==> src/rtl/dp_pkg.sv <==
// Shared types and constants for the dot-product operand read path.
package dp_pkg;

    typedef enum logic [1:0] {
        IDLE  = 2'd0,
        RUN   = 2'd1,
        DRAIN = 2'd2
    } state_t;

    localparam int FIFO_DEPTH      = 2;
    localparam int PAIR_DATA_WIDTH = 8;

    typedef struct packed {
        logic [PAIR_DATA_WIDTH-1:0] a;
        logic [PAIR_DATA_WIDTH-1:0] b;
        logic                       last;
    } pair_t;

endpackage

==> src/rtl/pair_skid_fifo.sv <==
// Two-entry synchronous FIFO holding operand pairs between memory read-out and the MAC stream.
module pair_skid_fifo
    import dp_pkg::*;
#(
    parameter int WIDTH = 17
) (
    input  logic             clk,
    input  logic             rst_n,
    input  logic             push,
    input  logic [WIDTH-1:0] push_data,
    input  logic             pop,
    output logic [WIDTH-1:0] head,
    output logic             valid,
    output logic [1:0]       count
);

    logic [WIDTH-1:0] mem [FIFO_DEPTH];
    logic             wr_ptr;
    logic             rd_ptr;

    assign head  = mem[rd_ptr];
    assign valid = (count != 2'd0);

    always_ff @(posedge clk) begin
        if (!rst_n) begin
            for (int i = 0; i < FIFO_DEPTH; i++) mem[i] <= '0;
            wr_ptr <= 1'b0;
            rd_ptr <= 1'b0;
            count  <= 2'd0;
        end else begin
            if (push) begin
                mem[wr_ptr] <= push_data;
                wr_ptr      <= ~wr_ptr;
            end
            if (pop) rd_ptr <= ~rd_ptr;
            case ({push, pop})
                2'b10:   count <= count + 2'd1;
                2'b01:   count <= count - 2'd1;
                default: count <= count;
            endcase
        end
    end

endmodule

==> src/rtl/vec_pair_reader.sv <==
// Read sequencer: walks operand memories A and B in lockstep and streams element pairs to the MAC.
module vec_pair_reader
    import dp_pkg::*;
#(
    parameter int DATA_WIDTH = 8,
    parameter int ADDR_WIDTH = 4,
    parameter int LEN_WIDTH  = ADDR_WIDTH + 1
) (
    input  logic                  clk,
    input  logic                  rst_n,
    input  logic                  start,
    input  logic [ADDR_WIDTH-1:0] base_addr,
    input  logic [LEN_WIDTH-1:0]  length,
    output logic                  busy,
    output logic                  done,
    output logic                  rd_en,
    output logic [ADDR_WIDTH-1:0] rd_addr,
    input  logic [DATA_WIDTH-1:0] rd_data_a,
    input  logic [DATA_WIDTH-1:0] rd_data_b,
    output logic                  out_valid,
    input  logic                  out_ready,
    output logic [DATA_WIDTH-1:0] out_a,
    output logic [DATA_WIDTH-1:0] out_b,
    output logic                  out_last
);

    localparam int PW = 2 * DATA_WIDTH + 1;
    localparam logic [LEN_WIDTH-1:0] LEN_ONE = LEN_WIDTH'(1);

    state_t                state;
    logic [ADDR_WIDTH-1:0] base_r;
    logic [LEN_WIDTH-1:0]  len_r;
    logic [LEN_WIDTH-1:0]  issued_cnt;
    logic [LEN_WIDTH-1:0]  accepted_cnt;
    logic                  done_r;
    logic                  vld_p1;
    logic                  last_p1;

    logic [PW-1:0]         push_data;
    logic [PW-1:0]         head;
    logic                  fifo_valid;
    logic [1:0]            fifo_count;
    logic                  pop;
    logic [2:0]            occupancy;

    // Credit: buffered plus in-flight pairs, minus the one leaving this cycle, must stay below depth.
    assign occupancy = {1'b0, fifo_count} + {2'b00, vld_p1};
    assign pop       = fifo_valid && out_ready;
    assign rd_en     = (state == RUN) && (issued_cnt < len_r) &&
                       (occupancy < (3'(FIFO_DEPTH) + {2'b00, pop}));
    assign rd_addr   = base_r + issued_cnt[ADDR_WIDTH-1:0];

    assign push_data = {rd_data_a, rd_data_b, last_p1};
    assign out_valid = fifo_valid;
    assign out_a     = head[PW-1 -: DATA_WIDTH];
    assign out_b     = head[DATA_WIDTH:1];
    assign out_last  = head[0];
    assign busy      = (state != IDLE);
    assign done      = done_r;

    pair_skid_fifo #(
        .WIDTH(PW)
    ) u_fifo (
        .clk       (clk),
        .rst_n     (rst_n),
        .push      (vld_p1),
        .push_data (push_data),
        .pop       (pop),
        .head      (head),
        .valid     (fifo_valid),
        .count     (fifo_count)
    );

    always_ff @(posedge clk) begin
        if (!rst_n) begin
            state        <= IDLE;
            base_r       <= '0;
            len_r        <= '0;
            issued_cnt   <= '0;
            accepted_cnt <= '0;
            done_r       <= 1'b0;
            vld_p1       <= 1'b0;
            last_p1      <= 1'b0;
        end else begin
            done_r  <= 1'b0;
            // Memory read stage: tag the element that lands next cycle.
            vld_p1  <= rd_en;
            last_p1 <= rd_en && (issued_cnt == len_r - LEN_ONE);
            if (rd_en) issued_cnt <= issued_cnt + LEN_ONE;
            if (pop) accepted_cnt <= accepted_cnt + LEN_ONE;

            case (state)
                IDLE: begin
                    if (start && !done_r) begin
                        base_r       <= base_addr;
                        len_r        <= length;
                        issued_cnt   <= '0;
                        accepted_cnt <= '0;
                        if (length == '0) done_r <= 1'b1;
                        else              state  <= RUN;
                    end
                end
                RUN: begin
                    if (rd_en && (issued_cnt == len_r - LEN_ONE)) state <= DRAIN;
                end
                DRAIN: begin
                    if (pop && (accepted_cnt == len_r - LEN_ONE)) begin
                        state  <= IDLE;
                        done_r <= 1'b1;
                    end
                end
                default: state <= IDLE;
            endcase
        end
    end

endmodule

==> config.mk <==
export PLATFORM = asap7
export DESIGN_NAME = vec_pair_reader
export DESIGN_NICKNAME = d
export VERILOG_FILES = /design/src/rtl/dp_pkg.sv /design/src/rtl/pair_skid_fifo.sv /design/src/rtl/vec_pair_reader.sv
export SDC_FILE = /design/constraint.sdc
export NUM_CORES = 1
export LEC_CHECK = 0
export BUFFER_PORTS_ARGS = -buffer_cell BUFx2_ASAP7_75t_R
export CAP_MARGIN = 20
export CORE_MARGIN = 1
export CORE_UTILIZATION = 50
export CORNER = BC
export DETAILED_ROUTE_END_ITERATION = 7
export GPL_TIMING_DRIVEN = 0
export PLACE_DENSITY = 0.75
export SYNTH_ARGS = -nofsm -noshare
export SYNTH_HDL_FRONTEND = slang
export SYNTH_HIERARCHICAL = 1
export SYNTH_MINIMUM_KEEP_SIZE = 0
export SYNTH_SLANG_ARGS = --single-unit
==> constraint.sdc <==
# times in ps, capacitances in fF
create_clock -name clk -period 260 [get_ports clk]
set_input_delay 13 -clock clk [delete_from_list [all_inputs] [get_ports clk]]
set_output_delay 13 -clock clk [all_outputs]
set_load 1 [all_outputs]
==> asap7_excerpts/config.mk <==
# From asap7/config.mk (excerpt)
# The design's config.mk overrides what is set with ?=.
export DONT_USE_CELLS          = *x1p*_ASAP7* *xp*_ASAP7*
export DONT_USE_CELLS          += SDF* ICG*
export IO_PLACER_H             ?= M4
export IO_PLACER_V             ?= M5
export PLACE_DENSITY ?= 0.60
export MIN_ROUTING_LAYER       ?= M2
export MIN_CLK_ROUTING_LAYER   ?= M4
export MAX_ROUTING_LAYER       ?= M7
==> asap7_excerpts/tech.lef <==
# From asap7/lef/asap7_tech_1x_201209.lef (excerpt)
LAYER M1
  TYPE ROUTING ;
  DIRECTION VERTICAL ;
  PITCH 0.036 ;
  WIDTH 0.018 ;
END M1
LAYER M2
  TYPE ROUTING ;
  DIRECTION HORIZONTAL ;
  WIDTH 0.018 ;
  PITCH 0.045 0.036 ;
END M2
LAYER M3
  TYPE ROUTING ;
  DIRECTION VERTICAL ;
  PITCH 0.036 ;
  WIDTH 0.018 ;
END M3
LAYER M4
  TYPE ROUTING ;
  DIRECTION HORIZONTAL ;
  PITCH 0.048 ;
  WIDTH 0.024 ;
END M4
LAYER M5
  TYPE ROUTING ;
  DIRECTION VERTICAL ;
  PITCH 0.048 ;
  WIDTH 0.024 ;
END M5
LAYER M6
  TYPE ROUTING ;
  DIRECTION HORIZONTAL ;
  PITCH 0.064 ;
  WIDTH 0.032 ;
END M6
LAYER M7
  TYPE ROUTING ;
  DIRECTION VERTICAL ;
  PITCH 0.064 ;
  WIDTH 0.032 ;
  TYPE ROUTING ;
  DIRECTION VERTICAL ;
END M7
# From asap7/lef/asap7sc7p5t_28_R_1x_220121a.lef (excerpt)
SITE asap7sc7p5t
  CLASS CORE ;
  SIZE 0.054 BY 0.270 ;
END asap7sc7p5t
==> asap7_excerpts/setRC.tcl <==
# From asap7/setRC.tcl (excerpt)
# kohm/um and fF/um, for estimates until the routed wires are extracted.
set_layer_rc -layer M2 -resistance 4.62311E-02 -capacitance 1.84542E-01
set_layer_rc -layer M3 -resistance 3.63251E-02 -capacitance 1.53955E-01
set_layer_rc -layer M4 -resistance 2.03083E-02 -capacitance 1.89434E-01
set_layer_rc -layer M5 -resistance 1.93005E-02 -capacitance 1.71593E-01
set_layer_rc -layer M6 -resistance 1.18619E-02 -capacitance 1.76146E-01
set_layer_rc -layer M7 -resistance 1.25311E-02 -capacitance 1.47030E-01
set_wire_rc -signal -resistance 3.23151E-02 -capacitance 1.73323E-01
set_wire_rc -clock -resistance 5.13971E-02 -capacitance 1.44549E-01
==> asap7_excerpts/cells.lib <==
/* An excerpt, not the whole library; the values are those that the flow read. It holds, for a
   selection of cell families, the type with the most total area after synthesis of the first run.
   Some cells of the worst setup path after layout of the first run are included. Delay tables are
   given for some arcs of that path, cut to the rows and columns near its slews and loads. Units and
   nominal conditions, the same in each file, are given once. Everything else is left out. */
/* asap7/lib/NLDM/asap7sc7p5t_INVBUF_RVT_FF_nldm_220122.lib.gz */
library (asap7sc7p5t_INVBUF_RVT_FF_nldm_211120) {
  delay_model : table_lookup;
  capacitive_load_unit (1,ff);
  leakage_power_unit : "1pW";
  time_unit : "1ps";
  voltage_unit : "1V";
  nom_temperature : 0;
  nom_voltage : 0.77;
  operating_conditions (PVT_0P77V_0C) {
    process : 1;
    temperature : 0;
    voltage : 0.77;
  }
  lu_table_template (delay_template_7x7_x1) {
    variable_1 : input_net_transition;
    variable_2 : total_output_net_capacitance;
  }
  cell (BUFx2_ASAP7_75t_R) {
    area : 0.0729;
    pin (Y) {
      direction : output;
      function : "A";
      timing () {
        related_pin : "A";
        timing_sense : positive_unate;
        timing_type : combinational;
        cell_rise (delay_template_7x7_x1) {
          index_1 ("10, 20, 40");
          index_2 ("1.44, 2.88, 5.76");
          values ( \
            "14.375, 16.6819, 20.7855", \
            "17.1077, 19.4002, 23.4934", \
            "20.8177, 23.184, 27.2907" \
          );
        }
      }
    }
    pin (A) {
      direction : input;
      capacitance : 0.577042;
      rise_capacitance : 0.577042;
      fall_capacitance : 0.576706;
    }
  }
  cell (INVx1_ASAP7_75t_R) {
    area : 0.04374;
    leakage_power () {
      value : 32.6162;
    }
    pin (Y) {
      direction : output;
      function : "!A";
      timing () {
        related_pin : "A";
        timing_sense : negative_unate;
        timing_type : combinational;
        cell_rise (delay_template_7x7_x1) {
          index_1 ("20, 40, 80");
          index_2 ("2.88, 5.76");
          values ( \
            "16.0743, 23.6779", \
            "21.4407, 30.6086", \
            "28.861, 41.2033" \
          );
        }
      }
    }
    pin (A) {
      direction : input;
      capacitance : 0.683716;
      rise_capacitance : 0.683678;
      fall_capacitance : 0.683716;
    }
  }
}
/* asap7/lib/NLDM/asap7sc7p5t_OA_RVT_FF_nldm_211120.lib.gz */
library (asap7sc7p5t_OA_RVT_FF_nldm_211120) {
  lu_table_template (delay_template_7x7_x1) {
    variable_1 : input_net_transition;
    variable_2 : total_output_net_capacitance;
  }
  cell (OA211x2_ASAP7_75t_R) {
    area : 0.11664;
    leakage_power () {
      value : 109.87;
    }
    pin (Y) {
      direction : output;
      function : "(A1 * B * C) + (A2 * B * C)";
      timing () {
        related_pin : "A1";
        timing_sense : positive_unate;
        timing_type : combinational;
        cell_rise (delay_template_7x7_x1) {
          index_1 ("20, 40, 80");
          index_2 ("1.44, 2.88");
          values ( \
            "23.5121, 26.3686", \
            "28.0014, 30.8976", \
            "33.9644, 36.8678" \
          );
        }
      }
    }
    pin (A1) {
      direction : input;
      capacitance : 0.541166;
      rise_capacitance : 0.536639;
      fall_capacitance : 0.541166;
    }
    pin (A2) {
      direction : input;
      capacitance : 0.570419;
      rise_capacitance : 0.570067;
      fall_capacitance : 0.570419;
    }
    pin (B) {
      direction : input;
      capacitance : 0.437017;
      rise_capacitance : 0.437017;
      fall_capacitance : 0.430291;
    }
    pin (C) {
      direction : input;
      capacitance : 0.447261;
      rise_capacitance : 0.447261;
      fall_capacitance : 0.439142;
    }
  }
}
/* asap7/lib/NLDM/asap7sc7p5t_SIMPLE_RVT_FF_nldm_211120.lib.gz */
library (asap7sc7p5t_SIMPLE_RVT_FF_nldm_250407) {
  lu_table_template (delay_template_7x7) {
    variable_1 : input_net_transition;
    variable_2 : total_output_net_capacitance;
  }
  cell (NAND2x1_ASAP7_75t_R) {
    area : 0.08748;
    cell_leakage_power : 73.0228;
    leakage_power () {
      value : 73.0228;
    }
    pin (Y) {
      direction : output;
      function : "(!A) + (!B)";
      timing () {
        related_pin : "A";
        timing_sense : negative_unate;
        timing_type : combinational;
        cell_rise (delay_template_7x7) {
          index_1 ("10, 20, 40");
          index_2 ("1.44, 2.88");
          values ( \
            "11.4082, 15.3268", \
            "14.6909, 18.764", \
            "19.5726, 24.8797" \
          );
        }
      }
    }
    pin (A) {
      direction : input;
      capacitance : 1.07898;
      rise_capacitance : 1.07898;
      fall_capacitance : 1.04531;
    }
    pin (B) {
      direction : input;
      capacitance : 1.08055;
      rise_capacitance : 1.07894;
      fall_capacitance : 1.08055;
    }
  }
  cell (XNOR2x2_ASAP7_75t_R) {
    area : 0.16038;
    cell_leakage_power : 154.365;
    leakage_power () {
      value : 154.365;
    }
    pin (Y) {
      direction : output;
      function : "(A * B) + (!A * !B)";
    }
    pin (A) {
      direction : input;
      capacitance : 1.08224;
      rise_capacitance : 1.07583;
      fall_capacitance : 1.08224;
    }
    pin (B) {
      direction : input;
      capacitance : 1.01434;
      rise_capacitance : 1.01434;
      fall_capacitance : 0.918217;
    }
  }
}
/* asap7/lib/NLDM/asap7sc7p5t_SEQ_RVT_FF_nldm_220123.lib */
library (asap7sc7p5t_SEQ_RVT_FF_nldm_220123) {
  cell (DFFHQNx1_ASAP7_75t_R) {
    area : 0.2916;
    leakage_power () {
      value : 150.698;
    }
    pin (QN) {
      direction : output;
      function : "IQN";
    }
    pin (CLK) {
      direction : input;
      capacitance : 0.52201;
      rise_capacitance : 0.517449;
      fall_capacitance : 0.52201;
    }
    pin (D) {
      direction : input;
      capacitance : 0.62135;
      rise_capacitance : 0.62135;
      fall_capacitance : 0.619256;
    }
    ff (IQN,IQNN) {
      clocked_on : "CLK";
      next_state : "!D";
    }
  }
}
== After elaboration in Yosys (flattened, before gate mapping) ==
Memory sizes are Yosys's and may differ from the RTL's. A register that Yosys moved wholly into a read port is not among the register bits.
Cells that the tools add are included.

* $add $sub $neg: 8
* Order comparisons: 2
* Eq/ne operators: 10
* Multiplexer cells: 25
* Bitwise operators: 2
* Reductions and logical operators: 15

{| class="wikitable"
|+ Operator list
! cell !! number
|-
| 2-to-1 mux 5 bit || 6
|-
| 2-to-1 mux 17 bit || 1
|-
| OR reduction 17 bit || 1
|-
| 2-to-1 mux 1 bit || 11
|-
| adder 5 x 1 -> 5 bit, second input constant || 2
|-
| equality test 5 bit || 2
|-
| 2-to-1 mux 2 bit || 4
|-
| logical AND 1 bit || 6
|-
| != test 2 bit, second input constant || 3
|-
| case mux 2 bit (3 select lines) || 1
|-
| nonzero test 2 bit || 3
|-
| logical NOT 5 bit || 1
|-
| < comparator 5 bit || 1
|-
| subtractor 5 x 1 -> 5 bit, second input constant || 1
|-
| adder 4 bit || 1
|-
| equality test 2 x 1 -> 1 bit, second input constant || 2
|-
| equality test 2 bit, second input constant || 2
|-
| case mux 2 bit (2 select lines) || 1
|-
| AND reduction 4 bit || 1
|-
| adder 2 x 1 -> 3 bit || 1
|-
| adder 2 x 1 -> 3 bit, first input constant || 1
|-
| < comparator 3 bit || 1
|-
| adder 2 x 1 -> 2 bit, second input constant || 1
|-
| logical NOT 2 bit || 1
|-
| 6 further kinds || 7
|}

* Flip-flop bits (word level): 28
* RAM bits: 34
* Bits of input ports: 29
* Output and inout port bits: 25
* Logic and storage cells: 74
* Memories: 1

{| class="wikitable"
|+ Memory list
! memory !! depth !! bits a word !! rd ports !! clocked after Yosys merged registers in !! write ports !! line !! source
|-
| u_fifo.mem || 2 || 17 || 1 || 1 || 2 || pair_skid_fifo.sv:17 || <nowiki>logic [WIDTH-1:0] mem [FIFO_DEPTH];</nowiki>
|}

== Depth between registers and ports, before layout ==
Gate-level depths: netlist of the first run.

* Word-level depth: 8
* Depth in mapped cells: 8
* Depth with buffers taken out: 8

== Cells and area by module ==
Netlist of the first run, hierarchy kept.

{| class="wikitable"
|+ By module, submodules not included
! module !! times used !! cells an instance !! area each (µm²) !! seq. area each (µm²)
|-
| pair_skid_fifo || 1 || 195 || 26.011 || 11.372
|-
| vec_pair_reader || 1 || 150 || 20.150 || 6.998
|}

== Worst setup path after synthesis of the first run ==
OpenSTA, ideal clock, no wires.

* Path type: register -> register
* From: reg u_fifo.count[1]
* To: reg issued_cnt[0]
* Setup time: 15.0 ps
* Arrival: 185.8 ps
* Data required time: 245.0 ps
* Path slack: 59.2 ps
* Cell stages (with the launch flop): 9
* Buffers on the path: 0
* Clock period less this slack: 200.8 ps
* Cells stage by stage: DFFHQNx1 > NAND2x1 > NAND2x1 > INVx1 > OA211x2 > OAI21x1 > INVx4 > XNOR2x2 > AND2x2

* Longest elaborated chain between the ends: 8
* Elaborated cells on any way between the ends: 9
* Those cells by class: 2 x add/sub; 1 x order compare; 3 x mux; 3 x reduce/logical

{| class="wikitable"
|+ RTL lines
! what !! line !! source
|-
| start: declaration || pair_skid_fifo.sv:14 || <nowiki>output logic [1:0] count</nowiki>
|-
| start signal: assignment || pair_skid_fifo.sv:37 || <nowiki>2'b10: count <= count + 2'd1;</nowiki>
|-
| start signal: assignment || pair_skid_fifo.sv:38 || <nowiki>2'b01: count <= count - 2'd1;</nowiki>
|-
| start signal: assignment || pair_skid_fifo.sv:39 || <nowiki>default: count <= count;</nowiki>
|-
| nonzero test 2 bit (*) || pair_skid_fifo.sv:22 || <nowiki>assign valid = (count != 2'd0);</nowiki>
|-
| via out_valid || vec_pair_reader.sv:20 || <nowiki>output logic out_valid,</nowiki>
|-
| logical AND 1 bit (*) || vec_pair_reader.sv:48 || <nowiki>assign pop = fifo_valid && out_ready;</nowiki>
|-
| via pop || vec_pair_reader.sv:43 || <nowiki>logic pop;</nowiki>
|-
| adder 2 x 1 -> 3 bit (*) || vec_pair_reader.sv:50 || <nowiki>(occupancy < (3'(FIFO_DEPTH) + {2'b00, pop}));</nowiki>
|-
| < comparator 3 bit (*) || vec_pair_reader.sv:50 ||
|-
| logical AND 1 bit (*) || vec_pair_reader.sv:49 || <nowiki>assign rd_en = (state == RUN) && (issued_cnt < len_r) &&</nowiki>
|-
| via rd_en || vec_pair_reader.sv:16 || <nowiki>output logic rd_en,</nowiki>
|-
| 2-to-1 mux 5 bit (*) || vec_pair_reader.sv:89 || <nowiki>if (rd_en) issued_cnt <= issued_cnt + LEN_ONE;</nowiki>
|-
| 2-to-1 mux 5 bit || vec_pair_reader.sv:94 || <nowiki>if (start && !done_r) begin</nowiki>
|-
| 2-to-1 mux 5 bit (*) || vec_pair_reader.sv:92 || <nowiki>case (state)</nowiki>
|-
| end signal: assignment || vec_pair_reader.sv:89 ||
|-
| end: declaration || vec_pair_reader.sv:33 || <nowiki>logic [LEN_WIDTH-1:0] issued_cnt;</nowiki>
|}

The timed path passes the listed nets; every way through them passes the cells marked *.
A chain may end at the register's enable or synchronous reset.

== Worst setup path in the final report of the first run ==
* From: reg u_fifo.count[1]
* To: out rd_en

* Longest elaborated chain between the ends: 5
* Elaborated cells on any way between the ends: 6
* Those cells by class: 2 x add/sub; 1 x order compare; 3 x reduce/logical

{| class="wikitable"
|+ RTL lines
! what !! line
|-
| nonzero test 2 bit || pair_skid_fifo.sv:22
|-
| logical AND 1 bit || vec_pair_reader.sv:48
|-
| via pop || vec_pair_reader.sv:43
|-
| adder 2 x 1 -> 3 bit || vec_pair_reader.sv:50
|-
| < comparator 3 bit || vec_pair_reader.sv:50
|-
| logical AND 1 bit || vec_pair_reader.sv:49
|-
| end: declaration || vec_pair_reader.sv:16
|}

The timed path passes the listed nets, and every way through them passes these cells.

== Cells and area after synthesis of the first run, for the excerpt's cell types ==
{| class="wikitable"
|+ Cells by type
! cell !! number !! area (µm²)
|-
| DFFHQNx1 || 63 || 18.371
|-
| OA211x2 || 48 || 5.599
|-
| NAND2x1 || 46 || 4.024
|-
| XNOR2x2 || 14 || 2.245
|-
| INVx1 || 40 || 1.750
|-
| BUFx2 || 10 || 0.729
|-
| other types (29) || 124 || 13.443
|-
| all cells || 345 || 46.160
|}

== Worst setup path after layout of the first run, arc by arc ==
Extracted parasitics: loads include the wires, and delays are computed at the effective capacitance, not at the whole load.

* Path type: register -> output
* Clock arrival at the launching flip-flop: 43.1 ps

{| class="wikitable"
|+ Arcs
! cell !! timing arc !! transitions !! input wire delay (ps) !! slew at the input (ps) !! fanout !! output load (fF) !! cell delay (ps)
|-
| DFFHQNx1 || CLK->QN || rise->fall || 0.0 || 20.9 || 4 || 3.88 || 49.0
|-
| NAND2x1 || A->Y || fall->rise || 0.2 || 30.5 || 2 || 2.11 || 19.3
|-
| NAND2x1 || A->Y || rise->fall || 0.4 || 22.4 || 5 || 4.85 || 17.0
|-
| INVx1 || A->Y || fall->rise || 0.7 || 27.0 || 4 || 3.33 || 19.2
|-
| OA211x2 || A1->Y || rise->rise || 0.2 || 25.9 || 1 || 2.09 || 26.0
|-
| OAI21x1 || B->Y || rise->fall || 0.4 || 12.5 || 7 || 8.39 || 23.4
|-
| INVx4 || A->Y || fall->rise || 1.6 || 43.9 || 4 || 3.81 || 12.7
|-
| BUFx2 || A->Y || rise->rise || 0.1 || 15.6 || 1 || 1.17 || 15.4
|}

* Arrival: 228.8 ps
* Data required time: 247.0 ps
* Path slack: 18.2 ps

==> insert_results.sql, run 1 <==
INSERT INTO impl_metrics (metric_group, metric, value, unit) VALUES
('run_status', 'result_of_the_run', 'completed', ''),
('clocking', 'cts.repair.resized', '0', ''),
('sta', 'finalClockSkew', '3.89', 'ps'),
('sta', 'hold_viol_final', '0', ''),
('global_routing', 'first_global_vias', '3279', ''),
('synthesis', 'synth.yosys.seq_area_share', '0.398', ''),
('clocking', 'clkLatencyLatePin', '45', 'ps'),
('floorplanning', 'floorplan.rows', '35', ''),
('detailed_routing', 'vias', '3366', ''),
('sta', 'slew_at_the_pin_closest_to_its_max_slew_limit', '56.1', 'ps'),
('synthesis', 'synthTopCellsByCount', '63 x DFFHQNx1_ASAP7_75t_R, 48 x OA211x2_ASAP7_75t_R, 46 x NAND2x1_ASAP7_75t_R', ''),
('clocking', 'clock_path_buffers', '2', ''),
('sta', 'finalMaxSlewViolations', '0', ''),
('final_layout', 'stdcell_area', '56.4', 'um2'),
('final_layout', 'synthToLayoutAreaGrowth', '22.3', '%'),
('synthesis', 'netlist_area', '46.2', 'um2'),
('synthesis', 'synth_cell_types', '35', ''),
('detailed_routing', 'detailedRoute.firstIterationViolations', '85', ''),
('floorplanning', 'die_w', '11.6', 'um'),
('detailed_routing', 'drc', '0', ''),
('clocking', 'number_of_buffers_added_by_the_clock_tree_synthesis_step', '9', ''),
('critical_path', 'crit_path_max_fanout', '7', ''),
('critical_path', 'crit_path_frequent_cell', 'NAND2x1_ASAP7_75t_R', ''),
('clocking', 'cts.reportedPaths.clkPinSlew', '22', 'ps'),
('synthesis', 'most_instantiated_library_cell_after_synthesis', 'DFFHQNx1_ASAP7_75t_R', ''),
('sta', 'fmaxAchievable', '4130', 'MHz'),
('critical_path', 'critical_path.slowest_cell', 'DFFHQNx1_ASAP7_75t_R', ''),
('final_layout', 'final.fill_count', '462', ''),
('critical_path', 'crit_path_start_kind', 'flip-flop', ''),
('final_layout', 'drive_gt1_frac', '0.532', ''),
('synthesis', 'post_synthesis_area_per_instance', '0.134', 'um2'),
('final_layout', 'nNetsFinal', '480', ''),
('detailed_routing', 'final_antenna_net_count', '0', ''),
('global_routing', 'grt-ovfl-total', '0', ''),
('detailed_routing', 'avgRoutedWirePerCell', '1.68', 'um'),
('critical_path', 'timing.critical_path.buf_inv', '3', ''),
('final_layout', 'diodes', '0', ''),
('floorplanning', 'die-area', '135', 'um2'),
('synthesis', 'yosysTopAreaCell', 'DFFHQNx1_ASAP7_75t_R', ''),
('detailed_routing', 'm2Wirelength', '349', 'um'),
('clocking', 'htree_levels', '3', ''),
('critical_path', 'crit_path_cell_trace', 'NAND2x1, NAND2x1, INVx1, OA211x2, OAI21x1, INVx4, BUFx2', ''),
('detailed_routing', 'drt_first_pass_iters', '4', ''),
('synthesis', 'synthesis.yosys.warnings', '33', ''),
('detailed_routing', 'wl', '881', 'um'),
('final_layout', 'area.sequential', '18.4', 'um2'),
('synthesis', 'synth_top_area_share', '0.398', ''),
('critical_path', 'timing.critical_path.slowest_cell_delay', '49', 'ps'),
('detailed_routing', 'routed.top_layer', 'M5', ''),
('detailed_routing', 'm4_length', '66', 'um'),
('placement', 'placement.io_buffers', '53', ''),
('sta', 'setup-tns-final', '0', 'ps'),
('clocking', 'clock_sink_count', '63', ''),
('clocking', 'clk_root_buffer_cell', 'BUFx2_ASAP7_75t_R', ''),
('power_and_ir_drop', 'static-leakage-power', '38.3', 'nW'),
('synthesis', 'synth-seq-cells', '63', ''),
('synthesis', 'syn_inst', '345', ''),
('sta', 'final_clock_period_utilization_by_the_worst_path', '0.930', ''),
('floorplanning', 'ioPinCount', '54', ''),
('floorplanning', 'fp.coreArea', '90.3', 'um2'),
('flow_run', 'drv_cap', '0', ''),
('synthesis', 'synth_flop_cell', 'DFFHQNx1_ASAP7_75t_R', ''),
('final_layout', 'multi_input_area', '23.6', 'um2'),
('floorplanning', 'chipHeight', '11.6', 'um'),
('global_routing', 'pin_count_of_the_biggest_net_entering_global_routing', '11', ''),
('global_routing', 'grt_pass1_wl', '1450', 'um'),
('hold_path', 'hold_path.class', 'input pin to flip-flop', ''),
('critical_path', 'critPathArrivalTime', '229', 'ps'),
('critical_path', 'setup_slack_reg_to_reg', '49', 'ps'),
('power_and_ir_drop', 'power.density', '19500', 'mW/mm2'),
('critical_path', 'setup.worst_path.end_class', 'output port', '');
## metrics by stage
step	utilization	std cells	hold slack, ps	worst slack, ps
after floorplan	-	345	15.6	59.2
after global placement	0.576	468	35.4	45.2
after detailed placement	0.576	468	35.8	44.7
after CTS	0.623	521	0.0541	16.6
after global routing	0.625	523	0.495	6.02
final	0.625	523	2.17	18.2
## cell type report
class / count / area share
clock inverter: 2 / 0.00258
tap: 70 / 0.0362
multi-input combinational: 218 / 0.418
sequential: 63 / 0.325
inverter: 44 / 0.0364
buffer: 20 / 0.0377
clock buffer: 13 / 0.0232
timing repair buffer: 93 / 0.120
## metal layers
layer | global-route usage | vias up
M3 | 0.167 | 160
M6 | 0 | 0
M7 | 0 | -
M2 | 0.184 | 1802
M4 | 0.0219 | 37
M1 | - | 1367
M5 | 0.0285 | 0
## report_power, final
part,total [mW],internal (mW),switching [mW]
sequential,0.441,0.413,0.0277
combinational,0.415,0.234,0.180
clock,0.247,0.116,0.131
## placed cells by master, fill, tap and decap left out, types with 2 or more instances in the layout
cell type             instances
AND2x2_ASAP7_75t_R           10
AND3x1_ASAP7_75t_R            9
AND4x1_ASAP7_75t_R            2
AO21x1_ASAP7_75t_R           19
AO22x1_ASAP7_75t_R            3
AOI21x1_ASAP7_75t_R           4
BUFx12_ASAP7_75t_R            2
BUFx2_ASAP7_75t_R           113
BUFx3_ASAP7_75t_R             3
BUFx6f_ASAP7_75t_R            6
DFFHQNx1_ASAP7_75t_R         63
FAx1_ASAP7_75t_R              2
INVx1_ASAP7_75t_R            40
INVx3_ASAP7_75t_R             3
INVx4_ASAP7_75t_R             2
NAND2x1_ASAP7_75t_R          46
NAND2x2_ASAP7_75t_R           2
OA211x2_ASAP7_75t_R          48
OA21x2_ASAP7_75t_R           19
OAI21x1_ASAP7_75t_R           6
OR2x2_ASAP7_75t_R             8
OR3x1_ASAP7_75t_R             8
OR5x1_ASAP7_75t_R             3
XNOR2x1_ASAP7_75t_R           2
XNOR2x2_ASAP7_75t_R          14
XOR2x2_ASAP7_75t_R            5
## worst paths after layout
kind                    to  cells after the start             from
max                  rd_en                      7  u_fifo/count[1]
min reg2reg  issued_cnt[4]                      1    issued_cnt[4]
min                   done                      4        length[4]
max reg2reg  issued_cnt[0]                      8  u_fifo/count[1]
## worst register-to-register path, delay by kind of cell (launching register included)
family | cells | stage delay, ps
flops | 1 | 49
simple gates | 3 | 51
compound gates | 2 | 50
xor+xnor | 1 | 22
buf+inv | 2 | 34
## what timing repair did
item / CTS / global route
hold endpoints to repair: 36 / 3
hold buffers: 38 / 2
setup endpoints to repair: 0 / 0
## cells by family (layout without fill, tap and decap cells)
family	after synthesis	in the layout	share of synthesized area
AND/OR/NAND/NOR	92	92	0.181
buffers and inverters	64	172	0.0907
AO/OA/AOI/OAI	103	103	0.248
XOR/XNOR	21	21	0.0736
adder cells (fa/ha/maj)	2	2	0.00884
flip-flops	63	63	0.398
## sequential cells by signal, indices dropped and copies added, names as in the netlist, named ones only
register       cells
state              2
len_r              5
u_fifo/rd_ptr      1
base_r             4
accepted_cnt       5
issued_cnt         5
u_fifo/count       2
vld_p1             1
last_p1            1
u_fifo/mem        34
u_fifo/wr_ptr      1
done               1
No activity file was read; power rests on OpenSTA's default activity.
==> inputs of run 2 (changes only) <==
ABC_AREA = 0   (was default)
PLACE_DENSITY = 0.71   (was 0.75)
clock period = 230 ps   (was 260 ps; I/O delays follow)
==> run 2 against run 1 <==
Clock skew down 0.13 ps. Power up 22%. Design area up 3.0%. Combinational power up 17%. Sequential power up 12%. Utilization up 1.9 points. Via count up 1.1%. Critical path depth down 1. First-iteration DRC count down 7.1%. Count of clock-buffer cells in the layout up 1. Worst setup slack worse by 8.7 ps. Critical path type unchanged. Highest routed layer unchanged.
==> insert_results.sql, run 2 (synthesis gave the netlist of run 1 again) <==
INSERT INTO impl_metrics (metric_group, metric, value, unit) VALUES
('run_status', 'result_of_the_run', 'completed', ''),
('global_routing', 'pin_count_of_the_biggest_net_entering_global_routing', '12', ''),
('detailed_routing', 'detailedRoute.firstIterationViolations', '79', ''),
('sta', 'setup-tns-final', '0', 'ps'),
('flow_run', 'drv_cap', '0', ''),
('detailed_routing', 'drc', '0', ''),
('global_routing', 'grt-ovfl-total', '0', ''),
('sta', 'slew_headroom', '0.835', ''),
('final_layout', 'synthToLayoutAreaGrowth', '25.9', '%'),
('critical_path', 'timing.critical_path.buf_inv', '2', ''),
('critical_path', 'crit_path_cell_trace', 'INVx2, FAx1, FAx1, XNOR2x2, XNOR2x2, BUFx2', ''),
('sta', 'fmaxAchievable', '4530', 'MHz'),
('power_and_ir_drop', 'clock_power_share', '0.274', ''),
('critical_path', 'setup.worst_path.end_class', 'output port', ''),
('floorplanning', 'fp.coreArea', '90.3', 'um2'),
('clocking', 'clock_path_buffers', '2', ''),
('global_routing', 'grt_usage', '0.0839', ''),
('sta', 'finalMaxSlewViolations', '0', ''),
('critical_path', 'critical_path.slowest_cell', 'DFFHQNx1_ASAP7_75t_R', ''),
('final_layout', 'nNetsFinal', '494', ''),
('power_and_ir_drop', 'internal-power', '952', 'uW'),
('final_layout', 'drive_gt1_frac', '0.551', ''),
('placement', 'detailedPlacementHpwl', '626', 'um'),
('critical_path', 'critPathArrivalTime', '209', 'ps'),
('clocking', 'number_of_buffers_added_by_the_clock_tree_synthesis_step', '9', ''),
('critical_path', 'crit_path_start_kind', 'flip-flop', ''),
('critical_path', 'first_element_of_the_critical_path', 'issued_cnt[1]', ''),
('critical_path', 'critPathTopFamily', 'XOR/XNOR gates', ''),
('critical_path', 'crit-reg2reg-launch', 'len_r[2]', ''),
('final_layout', 'diodes', '0', ''),
('floorplanning', 'die_w', '11.6', 'um'),
('critical_path', 'crit_path_max_fanout', '2', ''),
('detailed_routing', 'wl', '899', 'um'),
('sta', 'final_clock_period_utilization_by_the_worst_path', '0.959', ''),
('placement', 'placement.io_buffers', '53', ''),
('global_routing', 'first_global_vias', '3383', ''),
('detailed_routing', 'avgRoutedWirePerCell', '1.67', 'um'),
('sta', 'rsz0062_at_grt', 'false', ''),
('final_layout', 'number_of_flip_flops_under_the_largest_register_name', '34', ''),
('critical_path', 'setup.worst_path.class', 'flip-flop to output port', ''),
('final_layout', 'layout_commonest_cell', 'BUFx2_ASAP7_75t_R', ''),
('floorplanning', 'ioPinCount', '54', ''),
('clocking', 'clk_root_buffer_cell', 'BUFx2_ASAP7_75t_R', ''),
('sta', 'layout_min_cycle_time', '221', 'ps'),
('placement', 'gp_routability_congestion', '0.514', ''),
('power_and_ir_drop', 'netSwitchingPower', '399', 'uW'),
('global_routing', 'grt_pass1_wl', '1480', 'um'),
('clocking', 'tritoncts_clock_tree', 'built', ''),
('power_and_ir_drop', 'comb_power_share', '0.359', ''),
('critical_path', 'cp_num_cells', '6', ''),
('detailed_routing', 'final_antenna_net_count', '0', ''),
('final_layout', 'registers.top_by_ff_count', 'u_fifo/mem', ''),
('power_and_ir_drop', 'switching_share', '0.295', ''),
('final_layout', 'layout.cells.non_filler', '538', ''),
('final_layout', 'layout_common_cells', '119 x BUFx2_ASAP7_75t_R, 62 x DFFHQNx1_ASAP7_75t_R, 48 x OA211x2_ASAP7_75t_R, 46 x NAND2x1_ASAP7_75t_R, 39 x INVx1_ASAP7_75t_R', ''),
('floorplanning', 'die-area', '135', 'um2'),
('sta', 'setup_viol_count_final', '0', ''),
('floorplanning', 'floorplan.rows', '35', ''),
('floorplanning', 'floorplan.initialDensity', '0.511', ''),
('sta', 'finalClockSkew', '3.77', 'ps'),
('critical_path', 'critical_path_required', '219', 'ps'),
('detailed_routing', 'vias', '3404', ''),
('hold_path', 'worst_hold_path_cell_count', '3', ''),
('hold_path', 'hold_path.class', 'input pin to flip-flop', ''),
('floorplanning', 'chipHeight', '11.6', 'um'),
('sta', 'hold_viol_final', '0', ''),
('clocking', 'htree_levels', '3', ''),
('detailed_routing', 'drt-vias-per-instance', '6.33', ''),
('placement', 'place_inst', '468', ''),
('clocking', 'clock_sink_count', '63', ''),
('critical_path', 'worstRegToRegCells', '6', ''),
('power_and_ir_drop', 'power.density', '23200', 'mW/mm2'),
('hold_path', 'worst_hold_startpoint', 'rst_n', ''),
('clocking', 'clkLatencyLatePin', '45', 'ps'),
('critical_path', 'timing.critical_path.slowest_cell_delay', '46', 'ps'),
('power_and_ir_drop', 'power.ir.vdd_worst', '0.00602', 'V'),
('sta', 'slew_at_the_pin_closest_to_its_max_slew_limit', '52.8', 'ps'),
('power_and_ir_drop', 'power.sequential.fraction', '0.367', ''),
('clocking', 'cts.reportedPaths.clkPinSlew', '25', 'ps'),
('detailed_routing', 'drt_first_pass_iters', '3', ''),
('power_and_ir_drop', 'static-leakage-power', '40.1', 'nW');
-- run 2: timing repair --
action | in CTS | in global routing
pin swaps | 3 | 3
endpoints found under the setup margin | 2 | 2
gates resized for setup | 2 | 0
hold endpoints to repair | 39 | 6
hold buffers | 41 | 5
setup buffers | 5 | 4
gates cloned | 0 | 0
-- run 2: final timing paths --
check / end / slack, ps
max: rd_addr[3] / 9
min: vld_p1 / 2
max reg2reg: done / 27
min reg2reg: issued_cnt[4] / 41
-- run 2: worst min-delay path, delay by kind of cell --
family / cells / cell delay, ps
simple gates: 1 / 18
buf+inv: 2 / 30
-- run 2: layout make-up --
| cell class | count | area [um2] |
|---|---|---|
| tap | 70 | 2.04 |
| inverter | 44 | 2.07 |
| fill | 505 | 32.2 |
| clock buffer | 14 | 1.87 |
| sequential | 63 | 18.4 |
| multi-input combinational | 218 | 23.6 |
| timing repair buffer | 108 | 8.00 |
| clock inverter | 2 | 0.175 |
| buffer | 19 | 1.98 |
-- run 2: metrics by stage --
| stage | instance area [um2] | setup slack (ps) | utilization | hold WS [ps] | total power, mW |
|---|---|---|---|---|---|
| floorplan | 46.2 | 29.2 | - | 14.1 | 0.860 |
| global placement | 52.1 | 16.1 | 0.576 | 34.1 | 0.968 |
| detailed placement | 52.1 | 17.0 | 0.576 | 34.4 | 0.971 |
| CTS | 57.6 | 1.02 | 0.637 | 0.743 | 1.35 |
| global route | 58.1 | 1.57 | 0.644 | 0.670 | 1.40 |
| finish | 58.1 | 9.44 | 0.644 | 1.98 | 1.35 |
-- run 2: power by group through the flow --
stage               sequential, mW  combinational [mW]  clock (mW)
floorplan                    0.513               0.346           0
global placement             0.516               0.452           0
detailed placement           0.516               0.455           0
CTS                          0.495               0.486       0.374
global route                 0.498               0.509       0.388
finish                       0.495               0.485       0.370
-- run 2: layer usage --
layer | routed length [um] | global-route usage
M2 | 341 | 0.170
M3 | 462 | 0.186
M4 | 64 | 0.0260
M5 | 30 | 0.0248
M6 | 0 | 0
M7 | 0 | 0
==> inputs of run 3 (changes only) <==
SETUP_SLACK_MARGIN = 10.0   (was default)
TNS_END_PERCENT = 10   (was default)
==> run 3 against run 2 <==
Combinational power about the same. Critical path type unchanged. Design area increased by 0.13%. First-iteration DRC count decreased by 10%. Largest power group unchanged.
==> insert_results.sql, run 3 (synthesis gave the netlist of run 1 again) <==
INSERT INTO impl_metrics (metric_group, metric, value, unit) VALUES
('final_layout', 'fin_util', '0.644', ''),
('placement', 'detailedPlacementHpwl', '626', 'um'),
('sta', 'final_critical_path_setup_slack', '5.78', 'ps'),
('critical_path', 'crit-reg2reg-launch', 'len_r[1]', ''),
('global_routing', 'pin_count_of_the_biggest_net_entering_global_routing', '12', ''),
('flow_run', 'drv_cap', '0', ''),
('critical_path', 'crit_path_max_fanout', '2', ''),
('final_layout', 'final.fill_count', '502', ''),
('power_and_ir_drop', 'power.sequential.fraction', '0.366', ''),
('floorplanning', 'floorplan.initialDensity', '0.511', ''),
('final_layout', 'stdcell_area', '58.2', 'um2'),
('power_and_ir_drop', 'switching_share', '0.296', ''),
('clocking', 'number_of_buffers_added_by_the_clock_tree_synthesis_step', '9', ''),
('sta', 'slew_headroom', '0.834', ''),
('final_layout', 'nNetsFinal', '493', ''),
('sta', 'rsz0062_at_grt', 'true', ''),
('final_layout', 'diodes', '0', ''),
('floorplanning', 'floorplan.rows', '35', ''),
('final_layout', 'drive_gt1_frac', '0.552', ''),
('global_routing', 'grt_pass1_wl', '1490', 'um'),
('clocking', 'tritoncts_clock_tree', 'built', ''),
('critical_path', 'critical_path_required', '219', 'ps'),
('floorplanning', 'chipHeight', '11.6', 'um'),
('critical_path', 'first_element_of_the_critical_path', 'issued_cnt[0]', ''),
('detailed_routing', 'avgRoutedWirePerCell', '1.68', 'um'),
('floorplanning', 'fp.coreArea', '90.3', 'um2'),
('critical_path', 'setup.worst_path.end_class', 'output port', ''),
('clocking', 'cts.reportedPaths.clkPinSlew', '25', 'ps'),
('detailed_routing', 'drt_first_pass_iters', '2', ''),
('clocking', 'clock_sink_count', '63', ''),
('placement', 'placement.setup.worst_slack', '17.0', 'ps'),
('floorplanning', 'die-area', '135', 'um2'),
('power_and_ir_drop', 'netSwitchingPower', '401', 'uW'),
('critical_path', 'setup.worst_path.class', 'flip-flop to output port', ''),
('global_routing', 'grt_usage', '0.0843', ''),
('hold_path', 'hold_path.class', 'input pin to flip-flop', ''),
('sta', 'fmaxAchievable', '4460', 'MHz'),
('final_layout', 'area.sequential', '18.4', 'um2'),
('clocking', 'clock_path_buffers', '2', ''),
('power_and_ir_drop', 'power.density', '23200', 'mW/mm2'),
('power_and_ir_drop', 'clock_power_share', '0.275', ''),
('run_status', 'result_of_the_run', 'completed', ''),
('global_routing', 'first_global_vias', '3395', ''),
('final_layout', 'layout_commonest_cell', 'BUFx2_ASAP7_75t_R', ''),
('sta', 'finalMaxSlewViolations', '0', ''),
('detailed_routing', 'm2Wirelength', '342', 'um'),
('sta', 'layout_min_cycle_time', '224', 'ps'),
('placement', 'placement.io_buffers', '53', ''),
('final_layout', 'number_of_flip_flops_under_the_largest_register_name', '34', ''),
('critical_path', 'crit_path_start_kind', 'flip-flop', ''),
('sta', 'slew_at_the_pin_closest_to_its_max_slew_limit', '53.2', 'ps'),
('hold_path', 'worst_hold_startpoint', 'rst_n', ''),
('final_layout', 'registers.top_by_ff_count', 'u_fifo/mem', ''),
('clocking', 'clk_root_buffer_cell', 'BUFx2_ASAP7_75t_R', ''),
('detailed_routing', 'drc', '0', ''),
('clocking', 'htree_levels', '3', ''),
('global_routing', 'grt-ovfl-total', '0', ''),
('sta', 'final_clock_period_utilization_by_the_worst_path', '0.975', ''),
('detailed_routing', 'final_antenna_net_count', '0', ''),
('detailed_routing', 'wl', '902', 'um'),
('floorplanning', 'die_w', '11.6', 'um'),
('floorplanning', 'ioPinCount', '54', ''),
('critical_path', 'critPathArrivalTime', '213', 'ps'),
('power_and_ir_drop', 'internal-power', '953', 'uW'),
('power_and_ir_drop', 'power.ir.vdd_worst', '0.00603', 'V'),
('final_layout', 'layout_common_cells', '118 x BUFx2_ASAP7_75t_R, 62 x DFFHQNx1_ASAP7_75t_R, 48 x OA211x2_ASAP7_75t_R, 46 x NAND2x1_ASAP7_75t_R, 39 x INVx1_ASAP7_75t_R', ''),
('sta', 'finalClockSkew', '3.89', 'ps'),
('detailed_routing', 'm4_length', '61', 'um'),
('detailed_routing', 'vias', '3388', ''),
('sta', 'hold_viol_final', '0', ''),
('placement', 'gp_routability_congestion', '0.514', ''),
('final_layout', 'multi_input_area', '23.7', 'um2'),
('sta', 'setup_viol_count_final', '0', ''),
('detailed_routing', 'detailedRoute.firstIterationViolations', '71', ''),
('clocking', 'clkLatencyLatePin', '46', 'ps'),
('power_and_ir_drop', 'comb_power_share', '0.359', ''),
('detailed_routing', 'drt-vias-per-instance', '6.31', ''),
('placement', 'placed_cell_area', '52.1', 'um2'),
('final_layout', 'synthToLayoutAreaGrowth', '26.1', '%'),
('detailed_routing', 'wl_m3', '467', 'um'),
('power_and_ir_drop', 'static-leakage-power', '40.3', 'nW');
==> run 3: repair_timing <==
action                                 4_1_cts  5_1_grt
endpoints found under the hold margin       39        6
resized for setup                            4        1
setup endpoints to repair                    2        2
hold buffers                                41        5
setup buffers                                6        1
pin swaps                                    4        5
==> run 3: area by class of cell <==
class / count / share of cell area
buffer: 20 / 0.0366
clock buffer: 14 / 0.0321
clock inverter: 2 / 0.00301
inverter: 44 / 0.0356
multi-input combinational: 218 / 0.407
sequential: 63 / 0.316
tap: 70 / 0.0351
timing repair buffer: 106 / 0.135
==> run 3: metal layers <==
metal  vias to the layer above  GRT usage  share of wire
M7                           -          0              0
M6                           0          0              0
M5                           0     0.0248          0.033
M4                          39     0.0260          0.068
M3                         155      0.188           0.52
M2                        1801      0.170           0.38
M1                        1393          -              -
==> run 3: metrics by stage <==
stage          power (mW)  cells  TNS [ps]  hold WS [ps]
2_1_floorplan       0.860    345         0          14.1
3_3_place_gp        0.968    468         0          34.1
3_5_place_dp        0.971    468         0          34.4
4_1_cts              1.36    531         0         0.743
5_1_grt              1.40    537     -1.46         0.670
6_report             1.35    537         0          1.83
==> run 3: power groups by stage <==
stage | Clock [mW] | Sequential [mW] | Combinational, mW
4_1_cts | 0.374 | 0.495 | 0.488
3_5_place_dp | 0 | 0.516 | 0.455
6_report | 0.372 | 0.495 | 0.486
5_1_grt | 0.388 | 0.498 | 0.510
3_3_place_gp | 0 | 0.516 | 0.452
2_1_floorplan | 0 | 0.513 | 0.346
==> run 3: worst max-delay path, cell delays in order (launching register included) <==
cell and delay [ps]:
DFFHQNx1_ASAP7_75t_R 42, BUFx6f_ASAP7_75t_R 15, NOR2x2_ASAP7_75t_R 7, FAx1_ASAP7_75t_R 21
FAx1_ASAP7_75t_R 20, XNOR2x2_ASAP7_75t_R 25, XNOR2x2_ASAP7_75t_R 24, BUFx3_ASAP7_75t_R 12
==> run 3: final timing paths <==
check	cells past startpoint	slack, ps	to
max	7	6	rd_addr[3]
min	3	2	vld_p1
max reg2reg	7	26	done
min reg2reg	1	41	issued_cnt[4]
